<file path="config.mk">
export PLATFORM = ihp-sg13g2
export DESIGN_NAME = crc16
export DESIGN_NICKNAME = d
export VERILOG_FILES = /design/src/rtl/crc16.sv
export SDC_FILE = /design/constraint.sdc
export NUM_CORES = 1
export LEC_CHECK = 0
export BUFFER_PORTS_ARGS = -buffer_cell sg13g2_buf_2
export CAP_MARGIN = 20
export CORE_ASPECT_RATIO = 0.8
export CORE_MARGIN = 18
export CORE_UTILIZATION = 48
export CTS_CLUSTER_SIZE = 5
export DETAILED_ROUTE_END_ITERATION = 10
export GPL_TIMING_DRIVEN = 0
export PLACE_DENSITY = 0.76
export SKIP_LAST_GASP = 1
export SYNTH_ARGS = -nofsm -noshare
export SYNTH_HDL_FRONTEND = slang
export SYNTH_SLANG_ARGS = --single-unit
</file>
<file path="constraint.sdc">
create_clock -name clk -period 5.1 [get_ports clk]
set_clock_uncertainty 0.2 [all_clocks]
set_input_delay 0 -clock clk [delete_from_list [all_inputs] [get_ports clk]]
set_output_delay 0 -clock clk [all_outputs]
set_load 0.02 [all_outputs]
</file>
<file path="src/rtl/crc16.sv">
// Parallel CRC-16/XMODEM accumulator (poly 0x1021, init 0x0000): folds one
// 64-bit word per clock into a running CRC. Define CRC16_VALID_EN to add a data_valid qualifier.
module crc16 (
    input  logic        clk,
    input  logic        rst,
    input  logic [63:0] data_in,
`ifdef CRC16_VALID_EN
    input  logic        data_valid,
`endif
    output logic [15:0] crc_out
);

    logic [15:0] crc;
    logic [15:0] crc_next;
    logic        update_en;

    // Handshake: data_in is consumed on every rising edge where data_valid is
    // high (or on every edge when the qualifier is not built in). There is no
    // backpressure; the word is absorbed in the cycle it is presented.
`ifdef CRC16_VALID_EN
    assign update_en = data_valid;
`else
    assign update_en = 1'b1;
`endif

    // 64 serial LFSR steps, MSB first; synthesis flattens this into an XOR tree.
    function automatic logic [15:0] fold_word(input logic [15:0] state,
                                              input logic [63:0] word);
        logic [15:0] c;
        logic        fb;
        c = state;
        for (int i = 63; i >= 0; i--) begin
            fb = c[15] ^ word[i];
            c  = {c[14:0], 1'b0} ^ (fb ? 16'h1021 : 16'h0000);
        end
        return c;
    endfunction

    always_comb begin
        crc_next = crc;
        if (update_en) begin
            crc_next = fold_word(crc, data_in);
        end
    end

    always_ff @(posedge clk or negedge rst) begin
        if (!rst) begin
            crc <= 16'h0000;
        end else begin
            crc <= crc_next;
        end
    end

    assign crc_out = crc;

endmodule

</file>
==> out/metrics.cfg, run 1 <==
[setup_path]
path_cells=xnor2_1 > xnor2_1 > xnor2_1 > buf_1 > xnor2_1 > xor2_1 > xnor2_1 > xor2_1 > xnor2_1 > xnor2_1 > xnor2_1 > xnor2_1 > xnor2_1
cp.arrival_ns=3.03
cp-start-kind=register
path_max_fanout=8
critical-path-top-delay-family=XOR/XNOR gates
r2r_start=crc_out[15]
crit_top_cell=xnor2_1
cpPeakStageDelay_ns=0.32
reg2reg_to=crc_out[12]
crit_type=reg2reg
endpoint_kind=register
cp.required_ns=4.95
cpMaxStageDelayCell=xnor2_1
reg2reg_slack_ns=1.92
crit_buf_inv=1
worst-r2r-cell-count=13

[place]
port-buffer-count=81
dp_hpwl_mm=7.74
gp_congestion=0.529
post-place-cells=326
placed_area_mm2=0.00482

[floorplanning]
rows=21
core_mm2=0.00815
nWellTaps=0
die_h_um=118
initial_utilization_pct=49.9
ios=82
fp.dieW_um=139
die_area_mm2=0.0165

[min_path]
holdCritPathClass=in2reg
hold_end=crc_out[14]
min_path_cells=4
min_from=data_in[10]

[cells_and_area]
seq_area_um2=784
largest_reg_flops=16
drive_above_1_share_pct=25.8
fill_cells=463
multi_input_area_mm2=0.00328
fin_cells=333
final_area_mm2=0.00493
syn_to_final_growth_pct=21.0
antennaDiodeCount=0
final_nets=401

[synth]
syn_avg_cell_area_um2=16.8
synth-compound-area-share_pct=0
ys_top_cells_by_count=184 x xnor2_1, 42 x xor2_1, 16 x dfrbpq_1
synth_cell_types=4
synth_ff_type=dfrbpq_1
yosysTopAreaCellShare_pct=65.6
syn_area_mm2=0.00407
ys_seq_area_share_pct=19.3
synth_xor_area_share_pct=80.6
synth_cells=243
synth_top_cell_by_area=xnor2_1
ys.warnings.count=1
synth_nets=309
synthMuxAreaShare_pct=0
synth_comb_area_leader=XOR/XNOR gates
synthSimpleGateAreaFrac_pct=0
synthTopCellsByArea=xnor2_1 66%, dfrbpq_1 19%, xor2_1 15%
synthMostInstantiatedCell=xnor2_1
ys_ff_latch=16

[drt]
wl_metal3_mm=4.09
antenna_left=0
vias_per_cell=4.95
drt_wl_total_mm=8.52
dr.first_iter.drc_count=63
num_vias=1647
routed.top_layer=Metal4
drt-metal2-wl_mm=4.36
dr.pass1.iters=4
routedWlPerCell_um=25.6
wl_metal4_um=69
drc=0

[grt]
overflow=0
grt_max_degree=9
grt_pass1_vias=1937
grt_pass1_wl_mm=13.2
grt_antenna_before_repair=0
track_usage_pct=7.31

[clocking]
cts_buffer_depth=2
clk_pin_slew_ns=0.04
cts_buffers=5
postCtsSetupRepairBufs=0
cts_tree=done
clkLatencyLatePin_ns=0.18
cts_resized=0
cts_root_buf=buf_4
cts_hold_buffers=2
cts_sinks=16
h-tree-depth=2

[timing]
maxSlewHeadroom_pct=85.2
setup_viol=0
fmax_mhz=315
post-route-min-period_ns=3.18
rsz0062_at_grt=false
tightest_slew_ns=0.372
drv_fanout=0
hold_viol=0
period_share_pct=62.3
slew_viol_final=0
setup_tns_ns=0

[status]
status=complete, no violations

[flow_run]
drv_cap=0

==> worst max-delay path by stage <==
| stage | from | end | depth (start not counted) | slack, ns |
|---|---|---|---|---|
| 2_1_floorplan | crc_out[13] | crc_out[2] | 12 | 2.43 |
| 3_3_place_gp | crc_out[13] | crc_out[12] | 12 | 2.02 |
| 3_5_place_dp | crc_out[15] | crc_out[12] | 13 | 1.94 |
| 4_1_cts | crc_out[15] | crc_out[12] | 13 | 1.92 |
| 5_1_grt | crc_out[15] | crc_out[12] | 13 | 1.68 |
| 6_report | crc_out[15] | crc_out[12] | 13 | 1.92 |
==> worst min-delay path: stages <==
cell and delay, ns:
buf_2 0.06, xnor2_1 0.13, xnor2_1 0.10, xnor2_1 0.07
==> area by class of cell <==
cell class | instances | share of cell area, %
multi-input combinational | 226 | 66.6
sequential | 16 | 15.9
timing repair buffer | 85 | 15.9
clock buffer | 5 | 1.47
buffer | 1 | 0.147
==> routing by layer <==
metal | global-route usage [%] | vias up
Metal3 | 12.5 | 10
Metal5 | 0 | -
Metal1 | - | 935
Metal2 | 17.3 | 702
Metal4 | 0 | 0
==> stage by stage <==
step / hold WS, ns / utilization, % / setup WS [ns]
3_5_place_dp: -0.0319 / 59.1 / 1.94
2_1_floorplan: -0.103 / - / 2.43
4_1_cts: 0.0146 / 60.4 / 1.92
5_1_grt: 0.0353 / 60.4 / 1.68
3_3_place_gp: 0.0656 / 58.9 / 2.02
6_report: 0.0188 / 60.4 / 1.92
==> logic make-up (layout without fill, tap and decap cells) <==
family	count (synthesis)	after routing
buf+inv	1	91
flops	16	16
xor+xnor	226	226
==> cell usage in the layout (no fill, tap or decap) <==
cell type,instances
dlygate4sd3_1,2
dfrbpq_1,16
buf_4,5
buf_2,81
buf_1,3
xnor2_1,184
xor2_1,42
Power of run 1 is not shown: default switching activity piles up to over one toggle a cycle in this logic, so the estimate is an artifact.
==> inputs of run 2 (changes only) <==
- PLACE_DENSITY: 0.76 -> 0.79
- clock period: 5.1 -> 2.6 ns (I/O delays scaled with it)
==> run 2 against run 1 <==
Effect of this change: the flow now finishes with violations (setup timing); first-iteration DRC count grew 11%; maximum frequency rose by 15%; via count increased by 21%; setup slack worse by 2.1 ns; global-route usage increased by 0.93 points; wire length is 16% higher; sequential share of layout area decreased by 1.8 points; die area is the same; cell count increased by 25%; register-to-register slack lost 2.1 ns; final area rose by 14%; worst hold slack improved by 0.0050 ns; largest cell class unchanged.
==> out/metrics.cfg, run 2 (same netlist as run 1, synthesis figures left out) <==
[status]
status=finished with violations
violations=setup timing

[floorplanning]
rows=21  ; unchanged
nWellTaps=0  ; unchanged
core_mm2=0.00815  ; unchanged
initial_utilization_pct=49.9  ; unchanged
die_area_mm2=0.0165  ; unchanged
fp.dieW_um=139  ; unchanged
ios=82  ; unchanged
die_h_um=118  ; unchanged

[place]
dp_hpwl_mm=7.69  ; -0.61%
gp_congestion=0.520  ; -1.6%
port-buffer-count=81  ; unchanged

[setup_path]
path_max_fanout=4  ; -4
cp-start-kind=register
crit_buf_inv=5  ; +4
critical-path-top-delay-family=XOR/XNOR gates
cpMaxStageDelayCell=xor2_1
crit_top_cell=xnor2_1
cp.arrival_ns=2.62  ; -0.41 ns
endpoint_kind=register
cp.required_ns=2.45  ; -2.50 ns
worstSetupStartpoint=crc_out[13]
path_cells=xnor2_1 > xor2_1 > xnor2_1 > buf_2 > xnor2_1 > xor2_1 > xnor2_1 > buf_2 > xor2_1 > xnor2_1 > buf_1 > xnor2_1 > buf_2 > xnor2_1 > xnor2_1 > buf_2 > xnor2_1
r2r_start=crc_out[13]
crit_type=reg2reg
cpPeakStageDelay_ns=0.20  ; -0.12 ns

[clocking]
cts_buffer_depth=2  ; unchanged
cts_sinks=16  ; unchanged
h-tree-depth=2  ; unchanged
cts_root_buf=buf_4
cts_tree=done
clkLatencyLatePin_ns=0.19  ; about the same
clk_pin_slew_ns=0.04  ; about the same
cts_buffers=5  ; unchanged

[grt]
overflow=0  ; unchanged
grt_max_degree=9  ; unchanged
grt_pass1_wl_mm=14.9  ; +13%
grt_antenna_before_repair=0  ; unchanged
track_usage_pct=8.24  ; +0.93 points
grt_pass1_vias=2215  ; +14%

[drt]
num_vias=1998  ; +21%
drt-metal2-wl_mm=5.36  ; +23%
dr.pass1.iters=4  ; unchanged
drc=0  ; unchanged
antenna_left=0  ; unchanged
routedWlPerCell_um=23.8  ; -6.8%
wl_metal4_um=78  ; +13%
wl_metal3_mm=4.46  ; +9.1%
dr.first_iter.drc_count=70  ; +11%
drt_wl_total_mm=9.89  ; +16%
routed.top_layer=Metal4
vias_per_cell=4.81  ; -2.7%

[cells_and_area]
fill_cells=401  ; -13%
final_common_cell=xnor2_1
antennaDiodeCount=0  ; unchanged
final_cell_mix=184 x xnor2_1, 109 x buf_2, 55 x buf_1
drive_above_1_share_pct=28.7  ; +2.8 points
final_nets=481  ; +20%
syn_to_final_growth_pct=37.7
multi_input_area_mm2=0.00328  ; unchanged
seq_area_um2=791  ; +0.93%
largest_reg_flops=16  ; unchanged
fin_util_pct=68.7  ; +8.3 points

[timing]
maxSlewHeadroom_pct=89.3  ; +4.1 points
hold_viol=0  ; unchanged
period_share_pct=107  ; +44 points
drv_fanout=0  ; unchanged
fmax_mhz=361  ; +15%
tightest_slew_ns=0.268  ; -0.104 ns
setup_viol=15  ; +15
post-route-min-period_ns=2.77  ; -0.407 ns
rsz0062_at_grt=true
setup_ws_ns=-0.171  ; -2.09 ns
slew_viol_final=0  ; unchanged
holdWs_ns=0.0238  ; +0.00496 ns

[min_path]
min_from=data_in[1]
holdCritPathClass=in2reg

[flow_run]
drv_cap=0  ; unchanged

-- run 2: cell types whose count changed in the layout (fill, tap and decap cells not counted) --
cell and change:
buf_1 +52, buf_2 +28, buf_8 +1, dfrbpq_1 -4, dfrbpq_2 +4, dlygate4sd3_1 +1
-- run 2: cell type report --
cell class / count / share of cell area [%]
Clock buffer: 7 / 1.55
Multi-Input combinational cell: 226 / 58.5
Buffer: 1 / 0.162
Sequential cell: 16 / 14.1
Timing Repair Buffer: 165 / 25.6
-- run 2: final timing paths --
check	to	slack, ns	cells after the start
max	crc_out[5]	-0.17	17
min	crc_out[6]	0.02	5
max reg2reg	crc_out[5]	-0.17	17
min reg2reg	crc_out[6]	1.03	9
max in group asynchronous	crc_out[15]	1.53	4
min in group asynchronous	crc_out[3]	0.14	2
-- run 2: per-stage QoR --
step | area [um2] | worst slack [ns] | setup TNS [ns] | std cells
final | 5600 | -0.171 | -1.59 | 415
after global routing | 5600 | -0.339 | -4.54 | 415
after CTS | 5450 | -0.0345 | -0.120 | 398
after detailed placement | 4830 | -0.535 | -6.73 | 326
after global placement | 4820 | -0.451 | -5.70 | 324
after floorplan | 4080 | -0.0451 | -0.134 | 243
-- run 2: repair_timing --
action / CTS / global route
setup buffers: 62 / 18
endpoints found under the setup margin: 16 / 16
hold endpoints to repair: 3 / 0
hold buffers: 3 / 0
gates resized for setup: 1 / 9
pin swaps: 47 / 38
-- run 2: routing by layer --
layer   global-route usage (%)  vias up
Metal5                       0        -
Metal1                       -     1094
Metal4                       0        0
Metal2                    20.5      891
Metal3                    13.4       13
-- run 2: tightest hold or removal path, delay by kind of cell --
family / cells / cell delay (ns)
xor gates and xnor gates: 4 / 0.33
buffers and inverters: 1 / 0.06
Power of run 2 is left out for the same reason.
==> inputs of run 3 (changes only) <==
- GPL_TIMING_DRIVEN: 0 -> default
==> run 3 against run 2 <==
Effect of this change: the flow still finishes with violations (setup timing); flip-flop and latch count stayed put; critical path depth is 2 lower; maximum frequency is 3.9% higher; first-iteration DRC count is 39% higher; cell count is 1.2% higher; count of clock-buffer cells in the layout stayed put; final area is 0.13% lower; sequential share of layout area hardly changed; wire length is 2.6% higher.
==> out/metrics.cfg, run 3 (same netlist as run 1, synthesis figures left out) <==
[setup_path]
path_depth=15  ; -2
reg2reg_slack_ns=-0.07  ; +0.10 ns
path_max_fanout=3  ; -1
crit_buf_inv=3  ; -2
endpoint_kind=register
cpPeakStageDelay_ns=0.20  ; about the same
reg2reg_to=crc_out[5]
cpMaxStageDelayCell=xnor2_1
critical_path.endpoint=crc_out[5]
cp-start-kind=register
cp.arrival_ns=2.51  ; -0.11 ns
critical-path-top-delay-family=XOR/XNOR gates
crit_type=reg2reg
crit_top_cell=xnor2_1
r2r_start=crc_out[14]
worst-r2r-cell-count=15  ; -2
cp.required_ns=2.45  ; about the same
worstSetupStartpoint=crc_out[14]
path_cells=xnor2_1 > buf_2 > xor2_1 > xor2_1 > xnor2_1 > buf_2 > xnor2_1 > buf_1 > xnor2_1 > xnor2_1 > xnor2_1 > xnor2_1 > xnor2_1 > xnor2_1 > xnor2_1

[grt]
grt_antenna_before_repair=0  ; unchanged
grt_pass1_vias=2276  ; +2.8%
overflow=0  ; unchanged
grt_max_degree=9  ; unchanged
track_usage_pct=8.43  ; +0.19 points
grt_pass1_wl_mm=15.1  ; +1.6%

[drt]
wl_metal4_um=159  ; +100%
drt_wl_total_mm=10.1  ; +2.6%
wl_metal3_mm=4.73  ; +6.1%
dr.first_iter.drc_count=97  ; +39%
routedWlPerCell_um=24.2  ; +1.3%
dr.pass1.iters=4  ; unchanged
drt-metal2-wl_mm=5.25  ; -1.9%
drc=0  ; unchanged
num_vias=2054  ; +2.8%
vias_per_cell=4.89  ; +1.6%
antenna_left=0  ; unchanged
routed.top_layer=Metal4

[timing]
slew_viol_final=0  ; unchanged
setup_viol=14  ; -1
setup_ws_ns=-0.0665  ; +0.105 ns
tightest_slew_ns=0.234  ; -0.0337 ns
post-route-min-period_ns=2.67  ; -0.105 ns
drv_fanout=0  ; unchanged
hold_viol=0  ; unchanged
rsz0062_at_grt=true
period_share_pct=103  ; -4.0 points
fmax_mhz=375  ; +3.9%
maxSlewHeadroom_pct=90.7  ; +1.3 points

[cells_and_area]
syn_to_final_growth_pct=37.5
antennaDiodeCount=0  ; unchanged
drive_above_1_share_pct=25.0  ; -3.7 points
fin_util_pct=68.6  ; -0.089 points
final_common_cell=xnor2_1
final_nets=486  ; +1.0%
final_cell_mix=184 x xnor2_1, 95 x buf_2, 76 x buf_1
fill_cells=416  ; +3.7%
largest_reg_flops=16  ; unchanged

[clocking]
clkLatencyLatePin_ns=0.19  ; about the same
h-tree-depth=2  ; unchanged
clk_pin_slew_ns=0.04  ; about the same
cts_root_buf=buf_4
cts_buffers=5  ; unchanged
cts_tree=done
cts_sinks=16  ; unchanged
cts_buffer_depth=2  ; unchanged

[flow_run]
drv_cap=0  ; unchanged

[status]
status=finished with violations
violations=setup timing

[floorplanning]
die_area_mm2=0.0165  ; unchanged
ios=82  ; unchanged
initial_utilization_pct=49.9  ; unchanged
core_mm2=0.00815  ; unchanged
die_h_um=118  ; unchanged
fp.dieW_um=139  ; unchanged
rows=21  ; unchanged
nWellTaps=0  ; unchanged

[place]
dp_hpwl_mm=8.71  ; +13%
port-buffer-count=81  ; unchanged
gp_congestion=0.544  ; +4.6%

[min_path]
holdCritPathClass=in2async

## run 3: cell types whose count changed in the layout (fill, tap and decap cells not counted)
cell / before / now
dlygate4sd3_1: 3 / 1
buf_1: 55 / 76
buf_2: 109 / 95
## run 3: per-stage QoR
| stage | instances | setup TNS [ns] | area [um2] | setup slack (ns) | hold slack, ns |
|---|---|---|---|---|---|
| 2_1_floorplan | 243 | -0.134 | 4080 | -0.0451 | -0.103 |
| 3_3_place_gp | 373 | -0.551 | 5190 | -0.126 | 0.0673 |
| 3_5_place_dp | 373 | -1.39 | 5190 | -0.164 | 0.0660 |
| 4_1_cts | 414 | -0.0642 | 5540 | -0.0282 | 0.0323 |
| 5_1_grt | 420 | -3.55 | 5600 | -0.285 | 0.0413 |
| 6_report | 420 | -0.475 | 5600 | -0.0665 | 0.0357 |
## run 3: final cells by class
| cell class | count | area [um2] | share of cell area, % |
|---|---|---|---|
| Multi-Input combinational cell | 226 | 3280 | 58.6 |
| Timing Repair Buffer | 171 | 1440 | 25.7 |
| Sequential cell | 16 | 791 | 14.1 |
| Clock buffer | 7 | 87.1 | 1.56 |
## run 3: worst min-delay path by stage
stage	end	start	slack (ns)
after floorplan	crc_out[0]	rst	-0.10
after global placement	crc_out[12]	crc_out[12]	0.07
after detailed placement	crc_out[15]	crc_out[15]	0.07
after CTS	crc_out[4]	rst	0.03
after global routing	crc_out[2]	rst	0.04
final	crc_out[4]	rst	0.04
## run 3: layer usage
layer | GRT usage (%) | vias to the layer above
Metal1 | - | 1105
Metal3 | 14.1 | 31
Metal4 | 0 | 0
Metal5 | 0 | -
Metal2 | 20.4 | 918
## run 3: repair_timing
action / 4_1_cts / 5_1_grt
resized for setup: 0 / 3
endpoints found under the hold margin: 1 / 0
hold buffers: 1 / 0
setup buffers: 33 / 8
setup endpoints to repair: 16 / 16
pin swaps: 44 / 37
Power of run 3 is left out for the same reason.
